--- config.mk ---
export PLATFORM = ihp-sg13g2
export DESIGN_NAME = i2c_slave_regfile
export DESIGN_NICKNAME = d
export VERILOG_FILES = /design/src/rtl/i2c_slave_regfile_pkg.sv /design/src/rtl/i2c_slave_byte_engine.sv /design/src/rtl/i2c_slave_regfile.sv
export SDC_FILE = /design/constraint.sdc
export NUM_CORES = 1
export LEC_CHECK = 0
export BUFFER_PORTS_ARGS = -buffer_cell sg13g2_buf_4
export CAP_MARGIN = 20
export CORE_UTILIZATION = 35
export DETAILED_ROUTE_END_ITERATION = 7
export PLACE_DENSITY = 0.68
export SLEW_MARGIN = 20
export SYNTH_ARGS = -nofsm -noshare
export SYNTH_HDL_FRONTEND = slang
export SYNTH_HIERARCHICAL = 1
export SYNTH_SLANG_ARGS = --single-unit
--- constraint.sdc ---
create_clock -name clk -period 4.2 [get_ports clk]
set_clock_uncertainty 0.1 [all_clocks]
set_input_delay 1.05 -clock clk [delete_from_list [all_inputs] [get_ports clk]]
set_output_delay 1.05 -clock clk [all_outputs]
set_load 0.01 [all_outputs]
--- src/rtl/i2c_slave_regfile_pkg.sv ---
// Shared types and constants for the I2C register-file slave.
// State encoding, bus ACK levels and address-byte layout.
package i2c_slave_regfile_pkg;

  typedef enum logic [2:0] {
    ST_IDLE,
    ST_ADDR,
    ST_INDEX,
    ST_WDATA,
    ST_RDATA,
    ST_RACK,
    ST_IGNORE
  } state_t;

  localparam logic ACK    = 1'b0;
  localparam logic NACK   = 1'b1;
  localparam int   RW_BIT = 0;

endpackage

--- src/rtl/i2c_slave_byte_engine.sv ---
// I2C bit/byte engine: START/STOP detect, byte shift in/out,
// slave ACK drive and master ACK sample. No register-file policy here.
module i2c_slave_byte_engine
  import i2c_slave_regfile_pkg::*;
(
  input  logic       clk,
  input  logic       reset,
  input  logic       scl,
  input  logic       sda_in,
  input  logic       ack_req,
  input  logic       tx_load,
  input  logic [7:0] tx_byte,
  output logic       start,
  output logic       stop,
  output logic       rx_valid,
  output logic [7:0] rx_byte,
  output logic       ack_in,
  output logic       master_ack,
  output logic       sda_out
);

  logic       scl_q;
  logic       sda_q;
  logic [3:0] cnt;
  logic [6:0] sh;
  logic [7:0] tx_sh;
  logic       tx_mode;
  logic       scl_rise;
  logic       scl_fall;

  assign scl_rise   = scl & ~scl_q;
  assign scl_fall   = ~scl & scl_q;
  assign start      = scl & scl_q & sda_q & ~sda_in;
  assign stop       = scl & scl_q & ~sda_q & sda_in;
  assign rx_byte    = {sh, sda_in};
  assign rx_valid   = scl_rise && (cnt == 4'd7);
  assign ack_in     = scl_rise && (cnt == 4'd8) && tx_mode;
  assign master_ack = (sda_in == ACK);

  always_ff @(posedge clk or posedge reset) begin
    if (reset) begin
      scl_q   <= 1'b1;
      sda_q   <= 1'b1;
      cnt     <= 4'd0;
      sh      <= 7'd0;
      tx_sh   <= 8'hff;
      tx_mode <= 1'b0;
      sda_out <= 1'b1;
    end else begin
      scl_q <= scl;
      sda_q <= sda_in;
      if (start || stop) begin
        cnt     <= 4'd0;
        tx_mode <= 1'b0;
        sda_out <= 1'b1;
      end else if (scl_rise) begin
        sh  <= rx_byte[6:0];
        cnt <= (cnt == 4'd8) ? 4'd0 : cnt + 4'd1;
      end else if (scl_fall) begin
        // cnt==8: ninth-bit slot; cnt==0: first bit of next byte
        if (cnt == 4'd8) begin
          sda_out <= tx_mode ? NACK : (ack_req ? ACK : NACK);
        end else if (cnt == 4'd0) begin
          tx_mode <= tx_load;
          sda_out <= tx_load ? tx_byte[7] : 1'b1;
          tx_sh   <= {tx_byte[6:0], 1'b1};
        end else begin
          sda_out <= tx_mode ? tx_sh[7] : 1'b1;
          tx_sh   <= {tx_sh[6:0], 1'b1};
        end
      end
    end
  end

endmodule

--- src/rtl/i2c_slave_regfile.sv ---
// I2C slave exposing NUM_REGS byte registers with an index pointer,
// auto-increment writes and sequential read-back.
module i2c_slave_regfile #(
  parameter logic [6:0]            I2C_ADDRESS   = 7'h00,
  parameter int                    NUM_REGS      = 8,
  parameter int                    PTR_WIDTH     = 3,
  parameter logic [NUM_REGS*8-1:0] DEFAULT_VALUE = '0,
  parameter int                    READ_SOURCE   = 0
) (
  input  logic                  clk,
  input  logic                  reset,
  input  logic                  scl,
  input  logic                  sda_in,
  output logic                  sda_out,
  input  logic [NUM_REGS*8-1:0] reg_in,
  output logic [NUM_REGS*8-1:0] reg_out,
  output logic [NUM_REGS-1:0]   reg_strobe,
  output logic                  busy
);

  import i2c_slave_regfile_pkg::*;

  state_t                  state;
  logic [PTR_WIDTH-1:0]    ptr;
  logic [PTR_WIDTH-1:0]    ptr_next;
  logic                    ack_req;
  logic                    start;
  logic                    stop;
  logic                    rx_valid;
  logic [7:0]              rx_byte;
  logic                    ack_in;
  logic                    master_ack;
  logic                    tx_load;
  logic [7:0]              tx_byte;
  logic [NUM_REGS*8-1:0]   tx_src;

  localparam logic [PTR_WIDTH-1:0] PTR_LAST = PTR_WIDTH'(NUM_REGS - 1);

  assign ptr_next = (ptr == PTR_LAST) ? '0 : ptr + 1'b1;
  assign tx_src   = (READ_SOURCE != 0) ? reg_in : reg_out;
  assign tx_byte  = tx_src[{ptr, 3'b000} +: 8];
  assign tx_load  = (state == ST_RDATA);

  i2c_slave_byte_engine u_engine (
    .clk        (clk),
    .reset      (reset),
    .scl        (scl),
    .sda_in     (sda_in),
    .ack_req    (ack_req),
    .tx_load    (tx_load),
    .tx_byte    (tx_byte),
    .start      (start),
    .stop       (stop),
    .rx_valid   (rx_valid),
    .rx_byte    (rx_byte),
    .ack_in     (ack_in),
    .master_ack (master_ack),
    .sda_out    (sda_out)
  );

  always_ff @(posedge clk or posedge reset) begin
    if (reset) begin
      state      <= ST_IDLE;
      ptr        <= '0;
      ack_req    <= 1'b0;
      busy       <= 1'b0;
      reg_out    <= DEFAULT_VALUE;
      reg_strobe <= '0;
    end else begin
      reg_strobe <= '0;
      if (stop) begin
        state   <= ST_IDLE;
        busy    <= 1'b0;
        ack_req <= 1'b0;
      end else if (start) begin
        state   <= ST_ADDR;
        ack_req <= 1'b0;
      end else if (rx_valid) begin
        ack_req <= 1'b0;
        unique case (state)
          ST_ADDR: begin
            if (rx_byte[7:1] == I2C_ADDRESS) begin
              ack_req <= 1'b1;
              busy    <= 1'b1;
              state   <= rx_byte[RW_BIT] ? ST_RDATA : ST_INDEX;
            end else begin
              state <= ST_IGNORE;
            end
          end
          ST_INDEX: begin
            if (32'(rx_byte) < NUM_REGS) begin
              ptr     <= rx_byte[PTR_WIDTH-1:0];
              ack_req <= 1'b1;
              state   <= ST_WDATA;
            end else begin
              state <= ST_IGNORE;
            end
          end
          ST_WDATA: begin
            reg_out[{ptr, 3'b000} +: 8] <= rx_byte;
            reg_strobe[ptr]             <= 1'b1;
            ptr                         <= ptr_next;
            ack_req                     <= 1'b1;
          end
          // our own shifted-out byte completes the data phase
          ST_RDATA: state <= ST_RACK;
          default: ;
        endcase
      end else if (ack_in && state == ST_RACK) begin
        if (master_ack) begin
          ptr   <= ptr_next;
          state <= ST_RDATA;
        end else begin
          state <= ST_IGNORE;
        end
      end
    end
  end

endmodule
==> results of run 1 <==
==> per-layer routing <==
| layer | part of all wire | wire length [um] | global-route usage | up-vias |
|---|---|---|---|---|
| Metal1 | - | - | - | 1718 |
| Metal2 | 0.55 | 9750 | 0.167 | 1584 |
| Metal3 | 0.42 | 7320 | 0.0951 | 75 |
| Metal4 | 0.028 | 496 | 0 | 0 |
| Metal5 | 0 | 0 | 0 | - |
==> synth_stat cells <==
cell / n
sg13g2_a21oi_2: 1
sg13g2_nor2_2: 1
sg13g2_dfrbpq_1: 102
sg13g2_mux2_1: 71
sg13g2_inv_1: 19
sg13g2_a221oi_1: 2
sg13g2_or2_1: 5
sg13g2_nor2_1: 20
sg13g2_or3_1: 2
sg13g2_or4_1: 3
sg13g2_nor3_1: 8
sg13g2_nand3b_1: 3
sg13g2_nand2b_1: 8
sg13g2_o21ai_1: 19
sg13g2_buf_4: 6
sg13g2_buf_8: 4
sg13g2_nand4_1: 2
sg13g2_nor4_2: 1
sg13g2_nor2b_1: 6
sg13g2_and3_1: 1
sg13g2_a21oi_1: 22
sg13g2_nand3_1: 3
sg13g2_a22oi_1: 1
sg13g2_buf_1: 6
sg13g2_nor4_1: 4
sg13g2_buf_2: 9
sg13g2_mux2_2: 8
sg13g2_buf_16: 1
sg13g2_nand2_1: 27
sg13g2_and2_1: 3
sg13g2_nand2_2: 1
sg13g2_a21o_1: 3
sg13g2_and4_2: 1
sg13g2_xor2_1: 2
sg13g2_mux4_1: 16
==> state kept, by name (all words and copies together), names as in the netlist, 3 cells and up <==
register	cells
ptr	3
reg_out	64
reg_strobe	8
state	3
u_engine/cnt	4
u_engine/sh	7
u_engine/tx_sh	7
==> cell type report <==
type	instances	area, um2
Clock buffer	17	749
Clock inverter	10	54.4
Fill cell	1426	13800
Inverter	19	103
Multi-Input combinational cell	244	3440
Sequential cell	102	5000
Timing Repair Buffer	123	1450
==> stage by stage <==
step                      std cells   util  power [uW]  worst slack (ps)  area [um2]
after floorplan                 391      -        1600              1450        8890
after global placement          488  0.406        1630              1020        9990
after detailed placement        488  0.406        1640               994        9990
after CTS                       515  0.438        2500              1290       10800
after global routing            515  0.438        2560              1110       10800
final                           515  0.438        2490              1280       10800
==> critical path: cells and delay by family <==
family,cells,cell delay [ps]
and+or+nand+nor,6,1300
buffers and inverters,3,470
muxes,1,170
==> final timing paths <==
path | depth (start not counted) | slack, ps | endpoint
min in group asynchronous | 2 | 930 | u_engine/tx_sh[3]
hold / removal | 2 | 200 | u_engine/tx_sh[1]
max in group asynchronous | 5 | 2240 | reg_strobe[2]
hold reg to reg | 2 | 200 | u_engine/tx_sh[1]
setup reg to reg | 9 | 1880 | reg_out[28]
setup / recovery | 10 | 1280 | reg_out[28]
==> cells by family after synthesis <==
kind of cell | share of synthesized area
flip-flops | 0.562
AND/OR/NAND/NOR | 0.0996
multiplexers | 0.231
AO/OA/AOI/OAI | 0.0523
buffers and inverters | 0.0512
XOR/XNOR | 0.00327
==> power breakdown <==
| part | internal, uW | switching, uW | total, uW |
|---|---|---|---|
| Sequential | 1390 | 52.6 | 1450 |
| Combinational | 74.0 | 109 | 183 |
| Clock | 577 | 284 | 862 |
==> metrics.log, run 1 <==
[metrics] commonest cells after routing, fill and taps aside: sg13g2_dfrbpq_1 (102), sg13g2_buf_4 (77), sg13g2_mux2_1 (71), sg13g2_buf_1 (46), sg13g2_inv_1 (29)
[metrics] Max Root-Sink Buffers: 2
[metrics] startpoint of the worst hold path: u_engine/tx_sh[1]
[metrics] number of maximum-capacitance constraint violations: 0
[metrics] top post-synthesis cells by area: sg13g2_dfrbpq_1 (56%), sg13g2_mux2_1 (14%), sg13g2_mux4_1 (6.9%)
[metrics] DRC violations left: 0
[metrics] start-to-end type of the worst setup path: in2reg
[metrics] Yosys reg bits: between 100 and 150
[metrics] endpoint class of the critical path: flop
[metrics] number of core rows: 41
[metrics] startpoint of the worst setup timing path: scl
[metrics] number of hold-repair buffers added at the cts stage: 0
[metrics] violated checks: max-fanout violations
[metrics] post-CTS setup buffer count: 0
[metrics] vias in the first global route: 3,562
[metrics] area of the die: ~38,000 um2
[metrics] number of nets in the synthesized netlist: ~460
[metrics] post-synthesis sequential area ratio: 0.562
[metrics] starting utilization of the core area: 0.361
[metrics] maximum clock frequency: approximately 340 MHz
[metrics] cts repair resizes: 0
[metrics] Required @ worst endpoint: 4280 ps
[metrics] CP max stage delay: 290 ps
[metrics] CTS tree: built
[metrics] number of buffers created by CTS: 17
[metrics] overflow left after global routing: 0
[metrics] slew at the pin closest to its max-slew limit: 404 ps
[metrics] number of tap instances: 0
[metrics] Rel. slew slack: 0.839
[metrics] clock tree root buffer cell: sg13g2_buf_8
[metrics] Gate Count Post-Synth: 391
[metrics] num ports: 142
[metrics] PortBufs: 77
[metrics] pin count of the biggest net entering global routing: 17
[metrics] category of the worst setup path launch point: input pin
[metrics] count of endpoints failing hold in the final timing report: 0
[metrics] clock tree sinks: 102
[metrics] most common cell after layout, fill and taps aside: sg13g2_dfrbpq_1
[metrics] slowest stage cell, crit path: sg13g2_nor2_1
[metrics] Layout area overhead: 21.4%
[metrics] number of levels the H-tree was split into: 4
[metrics] vertical die dimension: 194 um
[metrics] initial antenna violation count: 0
[metrics] HPWL after detailed placement: 13.5 mm
[metrics] Skew-Pair Late Insertion Delay: about 300 ps
[metrics] number of max-fanout violations in the final report: 1
[metrics] fraction of layout cells with a size suffix above 1: 0.208
[metrics] result of the run: complete, but fails checks
[metrics] worst hold margin: 201 ps
[metrics] via count: 3,377
[metrics] Setup TNS: 0 ps
[metrics] portion of the clock cycle consumed by the worst path in the final layout: 0.695
[metrics] synthesized area per cell: 22.7 um2
[metrics] number of iterations in the first detailed-routing pass: 4
[metrics] die outline width: ~190 um
[metrics] power per cell area: 231 nW/um2
[metrics] Post-Route WL: 17.6 mm
[metrics] source of the worst register-to-register timing path: u_engine/scl_q
[metrics] area of the core: 24,600 um2
[metrics] global-route total usage across every layer: 0.0636
[metrics] endpoints failing setup: 0
[metrics] first-pass GRT wire length: ~26 mm
[metrics] worst ir drop on vdd: between 0.008 and 0.009 V
[metrics] final routed wire length divided by cell count: 34.1 um
[metrics] number of synthesis warnings: 4
[metrics] Hold/Removal Path Class: reg2reg
[metrics] number of max-slew violations in the final report: 0
[metrics] setup repair after global routing missed its margin: false
[metrics] DRT antenna net count: 0
[metrics] Static Leakage: about 0.95 uW
[metrics] # nets final: 575
[metrics] Yosys cell types: 35
[metrics] maximum fanout along the worst path: 7
[metrics] Arrival @ worst endpoint: roughly 3000 ps
[metrics] CP Cell Sequence: buf_4, and2_1, nand4_1, nor2_1, inv_1, nor3_1, nor2b_1, nand3_1, buf_1, mux2_1
[metrics] count of inserted antenna diode cells: 0
[metrics] via count normalized by instance count: 6.56
[metrics] number of DRC markers after the initial detailed-route iteration: 190
[metrics] cell taking the most area after synthesis: sg13g2_dfrbpq_1
[metrics] portion of synthesized cell area occupied by the leading cell type: 0.562
[metrics] shortest period the worst path allows: 2920 ps
[metrics] CTS clock-pin slew for the worst setup and hold paths: approximately 30 ps
[metrics] Netlist Area Pre-Place: 8890 um2
[metrics] routability congestion estimate: 0.527
No activity file was read; power rests on OpenSTA's default activity.
==> run 2, diff against run 1 <==
Settings changed: ABC_AREA set to 1.
Clock period 4.2 ns to 2.8 ns, I/O delays scaled along.
==> metrics.log, run 2 <==
[metrics] via count: roughly 4,200
[metrics] Biggest register: reg_out
[metrics] top cell types by occurrence after synthesis: sg13g2_nand2_1 (138), sg13g2_dfrbpq_1 (102), sg13g2_o21ai_1 (85)
[metrics] maximum fanout along the worst path: 7
[metrics] via count normalized by instance count: 6.22
[metrics] number of tap instances: 0
[metrics] source of the worst register-to-register timing path: u_engine/cnt[0]
[metrics] Yosys reg bits: 102
[metrics] switching power as a share of total power: 0.195
[metrics] initial antenna violation count: 0
[metrics] Metal4 Wirelength: approximately 850 um
[metrics] Critical path buffers and inverters: 5
[metrics] worst r2r path cells: 10
[metrics] number of levels the H-tree was split into: 4
[metrics] DRT antenna net count: 0
[metrics] endpoint class of the critical path: flop
[metrics] cts repair resizes: 0
[metrics] Metal3 Routed Length: around 8 mm
[metrics] Post-Route WL: 18.8 mm
[metrics] shortest period the worst path allows: 2100 ps
[metrics] number of hold-repair buffers added at the cts stage: 0
[metrics] clock tree sinks: 102
[metrics] DRC violations left: 0
[metrics] post-synthesis sequential area ratio: 0.569
[metrics] commonest cells after routing, fill and taps aside: sg13g2_nand2_1 (138), sg13g2_dfrbpq_1 (102), sg13g2_o21ai_1 (85), sg13g2_buf_4 (77), sg13g2_inv_1 (57)
[metrics] violated checks: max-fanout violations
[metrics] starting utilization of the core area: 0.359
[metrics] number of synthesis warnings: 4
[metrics] sw power: 757 uW
[metrics] number of DRC markers after the initial detailed-route iteration: 302
[metrics] number of max-slew violations in the final report: 0
[metrics] number of maximum-capacitance constraint violations: 0
[metrics] total internal power: approximately 3100 uW
[metrics] synthesized area per cell: 16.2 um2
[metrics] logic gate share of total power: 0.099
[metrics] sequential fraction of design power: 0.567
[metrics] routability congestion estimate: 0.489
[metrics] leading register cell type out of synthesis: sg13g2_dfrbpq_1
[metrics] largest registers ranked by flip-flop count: reg_out (64), reg_strobe (8)
[metrics] startpoint of the worst setup timing path: scl
[metrics] endpoints failing setup: 0
[metrics] Static Leakage: a little over 0.9 uW
[metrics] Skew-Pair Late Insertion Delay: 290 ps
[metrics] logic depth of the worst setup path including buffers: 11
[metrics] core utilization of the finished layout: 0.437
[metrics] max reg flops: 64
[metrics] fraction of layout cells with a size suffix above 1: 0.174
[metrics] Required @ worst endpoint: 2860 ps
[metrics] kind of cell adding the most delay to the critical path: simple AND/OR/NAND/NOR gates
[metrics] Critical path destination: reg_out[24]
[metrics] slew at the pin closest to its max-slew limit: between 300 and 400 ps
[metrics] number of nets in the synthesized netlist: 609
[metrics] uppermost routed layer: Metal5
[metrics] area of the die: 37,400 um2
[metrics] setup repair after global routing missed its margin: false
[metrics] CTS clock-pin slew for the worst setup and hold paths: 30 ps
[metrics] start-to-end type of the worst setup path: in2reg
[metrics] overflow left after global routing: 0
[metrics] global-route total usage across every layer: 0.0680
[metrics] vias in the first global route: 4,129
[metrics] flop2flop setup slack: 880 ps
[metrics] count of endpoints failing hold in the final timing report: 0
[metrics] number of buffers created by CTS: 17
[metrics] number of core rows: roughly 40
[metrics] portion of synthesized cell area occupied by the leading cell type: 0.569
[metrics] result of the run: complete, but fails checks
[metrics] category of the worst setup path launch point: input pin
[metrics] Arrival @ worst endpoint: around 2200 ps
[metrics] WL Metal2: 9.73 mm
[metrics] area of the core: about 24,000 um2
[metrics] portion of the clock cycle consumed by the worst path in the final layout: 0.750
[metrics] number of iterations in the first detailed-routing pass: 4
[metrics] Reg-to-Reg End: reg_out[24]
[metrics] power per cell area: approximately 360 nW/um2
[metrics] count of inserted antenna diode cells: 0
[metrics] top post-synthesis cells by area: sg13g2_dfrbpq_1 (57%), sg13g2_nand2_1 (11%), sg13g2_o21ai_1 (8.8%)
[metrics] worst ir drop on vdd: 0.00672 V
[metrics] cell taking the most area after synthesis: sg13g2_dfrbpq_1
[metrics] Setup TNS: 0 ps
[metrics] post-CTS setup buffer count: 0
[metrics] maximum clock frequency: around 480 MHz
[metrics] PortBufs: 77
[metrics] most common cell in the netlist: sg13g2_nand2_1
[metrics] # nets final: 727
[metrics] Gate Count Post-Synth: approximately 540
[metrics] CP Cell Sequence: buf_4, nand2_2, nor3_1, inv_2, nor2_2, inv_2, nor2_2, buf_1, nand3_1, buf_2, o21ai_1
[metrics] most common cell after layout, fill and taps aside: sg13g2_nand2_1
[metrics] Layout area overhead: 21.9%
[metrics] CP max stage delay: between 200 and 300 ps
[metrics] clock tree root buffer cell: sg13g2_buf_8
[metrics] number of max-fanout violations in the final report: 1
[metrics] Clk network pwr share: 0.334
[metrics] Netlist Area Pre-Place: 8780 um2
[metrics] die outline width: between 150 and 200 um
[metrics] pin count of the biggest net entering global routing: 17
[metrics] Max Root-Sink Buffers: 2
[metrics] vertical die dimension: 193 um
[metrics] final routed wire length divided by cell count: around 28 um
[metrics] CTS tree: built
[metrics] HPWL after detailed placement: 14.8 mm
[metrics] first-pass GRT wire length: around 29 mm
[metrics] Hold/Removal Path Class: reg2reg
[metrics] Rel. slew slack: 0.849
[metrics] Yosys cell types: 26
[metrics] num ports: roughly 140
[metrics] slowest stage cell, crit path: sg13g2_nand3_1
-- run 2: changes by cell type after synthesis, sizes merged, moves of 4 or more --
cell,delta
a22oi,+17
mux2,-79
mux4,-16
nand2,+114
inv,+35
or2,-5
a221oi,+7
o21ai,+66
nand3,+28
nor2,+4
nor4,-5
-- run 2: power groups by stage --
stage | clock, uW | sequential [uW] | combinational [uW]
after floorplan | 0 | 2200 | 265
after global placement | 0 | 2210 | 361
after detailed placement | 0 | 2210 | 384
after CTS | 1310 | 2200 | 386
after global routing | 1360 | 2210 | 434
final | 1290 | 2200 | 385
-- run 2: metal layers --
metal,vias to the layer above,global-route usage
Metal2,1907,0.171
Metal4,4,0.00214
Metal1,2113,-
Metal3,128,0.105
Metal5,-,0
-- run 2: cells by family (layout without fill, tap and decap cells) --
logic type                Yosys count  after routing  share of synthesized area
AOI/OAI and AO/OA                 133            133                      0.147
xor gates and xnor gates            2              2                    0.00331
buffers and inverters              81            207                     0.0769
DFF                               102            102                      0.569
and+or+nand+nor                   223            223                      0.204
-- run 2: area by class of cell --
cell class / instances / area [um2]
Clock buffer: 17 / 749
Clock inverter: 10 / 54.4
Fill cell: 1468 / 13800
Inverter: 54 / 314
Multi-Input combinational cell: 358 / 3100
Sequential cell: 102 / 5000
Timing Repair Buffer: 126 / 1480
-- run 2: worst min-delay path by stage --
| stage | from | to | slack [ps] | cells after the start |
|---|---|---|---|---|
| after floorplan | u_engine/sda_out | u_engine/sda_out | 180 | 2 |
| after global placement | u_engine/tx_sh[2] | u_engine/tx_sh[2] | 190 | 2 |
| after detailed placement | busy | busy | 190 | 2 |
| after CTS | busy | busy | 210 | 2 |
| after global routing | reg_out[2] | reg_out[2] | 220 | 2 |
| final | busy | busy | 200 | 2 |
-- run 2: metrics by stage --
stage / hold slack (ps) / instance area (um2) / instances / power, uW / worst slack (ps)
floorplan: 176 / 8780 / 541 / 2470 / 404
global placement: 193 / 9890 / 640 / 2570 / 444
detailed placement: 188 / 9890 / 640 / 2600 / 414
CTS: 210 / 10700 / 667 / 3890 / 728
global route: 223 / 10700 / 667 / 4000 / 556
finish: 203 / 10700 / 667 / 3880 / 699
-- run 2: tightest hold or removal path: cells and delay by family, from the launching register on --
family / cells / cell delay [ps]
and+or+nand+nor: 1 / 40
DFF: 1 / 180
AOI/OAI and AO/OA: 1 / 40
==> run 3, diff against run 2 <==
Settings changed: ABC_AREA 1 to 0.
Clock period 2.8 ns to 2.15 ns, I/O delays scaled along.
==> metrics.log, run 3 (synthesis results as in run 1) <==
[metrics] number of tap instances: 0
[metrics] overflow left after global routing: 0
[metrics] Required @ worst endpoint: 2230 ps
[metrics] Biggest register: reg_out
[metrics] number of DRC markers after the initial detailed-route iteration: 215
[metrics] category of the worst setup path launch point: input pin
[metrics] number of max-fanout violations in the final report: 1
[metrics] # nets final: between 500 and 600
[metrics] area of the core: 24,600 um2
[metrics] commonest cells after routing, fill and taps aside: sg13g2_dfrbpq_1 (102), sg13g2_buf_4 (87), sg13g2_mux2_1 (71), sg13g2_buf_1 (54), sg13g2_inv_1 (28)
[metrics] via count normalized by instance count: 6.43
[metrics] Clk network pwr share: 0.344
[metrics] num ports: 142
[metrics] result of the run: complete, but fails checks
[metrics] cts repair resizes: 0
[metrics] area of the die: 37,800 um2
[metrics] worst r2r path cells: 9
[metrics] sequential fraction of design power: 0.578
[metrics] final setup slack of the worst path: approximately 150 ps
[metrics] number of max-slew violations in the final report: 0
[metrics] startpoint of the worst hold path: u_engine/tx_sh[1]
[metrics] Skew-Pair Late Insertion Delay: 300 ps
[metrics] number of iterations in the first detailed-routing pass: 4
[metrics] flop2flop setup slack: 220 ps
[metrics] Post-Place Setup Slack: -119 ps
[metrics] Hold/Removal Path Class: reg2reg
[metrics] Max Root-Sink Buffers: 2
[metrics] CTS clock-pin slew for the worst setup and hold paths: 30 ps
[metrics] HPWL after detailed placement: between 10 and 15 mm
[metrics] clock tree sinks: around 100
[metrics] endpoint class of the critical path: flop
[metrics] starting utilization of the core area: 0.361
[metrics] clock tree root buffer cell: sg13g2_buf_8
[metrics] first-pass GRT wire length: around 27 mm
[metrics] count of inserted antenna diode cells: 0
[metrics] vertical die dimension: 194 um
[metrics] power per cell area: 441 nW/um2
[metrics] sw power: 864 uW
[metrics] number of hold-repair buffers added at the cts stage: 0
[metrics] die outline width: 194 um
[metrics] most common cell after layout, fill and taps aside: sg13g2_dfrbpq_1
[metrics] routing usage on Metal2: 0.163
[metrics] global-route track usage on Metal4: 0.00142
[metrics] worst ir drop on vdd: approximately 0.0033 V
[metrics] fraction of layout cells with a size suffix above 1: 0.226
[metrics] start-to-end type of the worst setup path: in2reg
[metrics] number of levels the H-tree was split into: 4
[metrics] switching power as a share of total power: 0.178
[metrics] setup repair after global routing missed its margin: false
[metrics] source of the worst register-to-register timing path: u_engine/scl_q
[metrics] routability congestion estimate: 0.532
[metrics] largest registers ranked by flip-flop count: reg_out (64), reg_strobe (8)
[metrics] vias in the first global route: about 3,700
[metrics] number of buffers created by CTS: 17
[metrics] Static Leakage: 0.935 uW
[metrics] Rel. slew slack: 0.835
[metrics] Arrival @ worst endpoint: 2080 ps
[metrics] via count: 3,444
[metrics] maximum fanout along the worst path: 7
[metrics] portion of the clock cycle consumed by the worst path in the final layout: 0.930
[metrics] shortest period the worst path allows: between 1500 and 2000 ps
[metrics] pin count of the biggest net entering global routing: 17
[metrics] max reg flops: 64
[metrics] end point of the most critical hold path: u_engine/tx_sh[1]
[metrics] Post-Route WL: 17.3 mm
[metrics] Metal3 Track Usage GR: 0.0983
[metrics] worst hold margin: 202 ps
[metrics] number of core rows: 41
[metrics] Reg-to-Reg End: reg_out[31]
[metrics] slew at the pin closest to its max-slew limit: 414 ps
[metrics] total internal power: 4000 uW
[metrics] endpoints failing setup: 0
[metrics] count of endpoints failing hold in the final timing report: 0
[metrics] final routed wire length divided by cell count: 32.3 um
[metrics] post-CTS setup buffer count: 0
[metrics] violated checks: max-fanout violations
[metrics] DRT antenna net count: 0
[metrics] DRC violations left: 0
[metrics] logic gate share of total power: 0.078
[metrics] PortBufs: 77
[metrics] gr busiest metal: Metal2
[metrics] Layout area overhead: 24.0%
[metrics] initial antenna violation count: 0
[metrics] Hold Path Stages: 2
[metrics] CTS tree: built
[metrics] number of maximum-capacitance constraint violations: 0
[metrics] global-route total usage across every layer: 0.0639
[metrics] maximum clock frequency: 500 MHz
==> run 3: cell count changes in the layout (fill, tap and decap cells not counted), moves of 8 or more <==
cell            before  now
sg13g2_nand2_1     138   27
sg13g2_a22oi_1      18    1
sg13g2_inv_1        57   28
sg13g2_o21ai_1      85   19
sg13g2_nand3_1      31    3
sg13g2_mux4_1        0   16
sg13g2_buf_4        77   87
sg13g2_mux2_1        0   71
sg13g2_mux2_2        0    8
==> run 3: layout make-up <==
| cell class | instances | area [um2] |
|---|---|---|
| Clock inverter | 10 | 54.4 |
| Inverter | 19 | 105 |
| Multi-Input combinational cell | 244 | 3440 |
| Clock buffer | 17 | 749 |
| Timing Repair Buffer | 144 | 1680 |
| Sequential cell | 102 | 5000 |
| Fill cell | 1404 | 13600 |
==> run 3: power by group through the flow <==
stage | Sequential (uW) | Clock, uW | Combinational [uW]
after detailed placement | 2830 | 0 | 374
final | 2810 | 1670 | 379
after global placement | 2830 | 0 | 365
after global routing | 2830 | 1770 | 422
after CTS | 2810 | 1710 | 379
after floorplan | 2810 | 0 | 323
==> run 3: worst max-delay path by stage <==
stage          from           to  slack (ps)  cells past startpoint
6_report        scl  reg_out[31]         150                     10
2_1_floorplan   scl  reg_out[31]         190                      9
3_3_place_gp    scl  reg_out[31]        -100                     10
4_1_cts         scl  reg_out[31]         180                     10
5_1_grt         scl  reg_out[31]          40                     10
3_5_place_dp    scl  reg_out[31]        -120                     10
==> run 3: worst max-delay path: stages <==
cell and delay, ps:
sg13g2_buf_4 70, sg13g2_and2_1 90, sg13g2_nand4_1 160, sg13g2_nor2_1 300, sg13g2_inv_1 90, sg13g2_nor3_1 200
sg13g2_nor2b_1 220, sg13g2_nand3_1 140, sg13g2_buf_4 130, sg13g2_mux2_2 140
==> run 3: routing by layer <==
metal   up-vias  wire length [um]
Metal4        2               623
Metal2     1596              9320
Metal1     1768                 -
Metal5        -                 1
Metal3       78              7390
==> run 3: metrics by stage <==
stage          cells  TNS [ps]   util  total power [uW]  area (um2)
3_3_place_gp     509     -1950  0.415              3190       10200
5_1_grt          536         0  0.448              5020       11000
6_report         536         0  0.448              4860       11000
3_5_place_dp     509     -3900  0.415              3210       10200
2_1_floorplan    391         0      -              3130        8890
4_1_cts          536         0  0.448              4890       11000
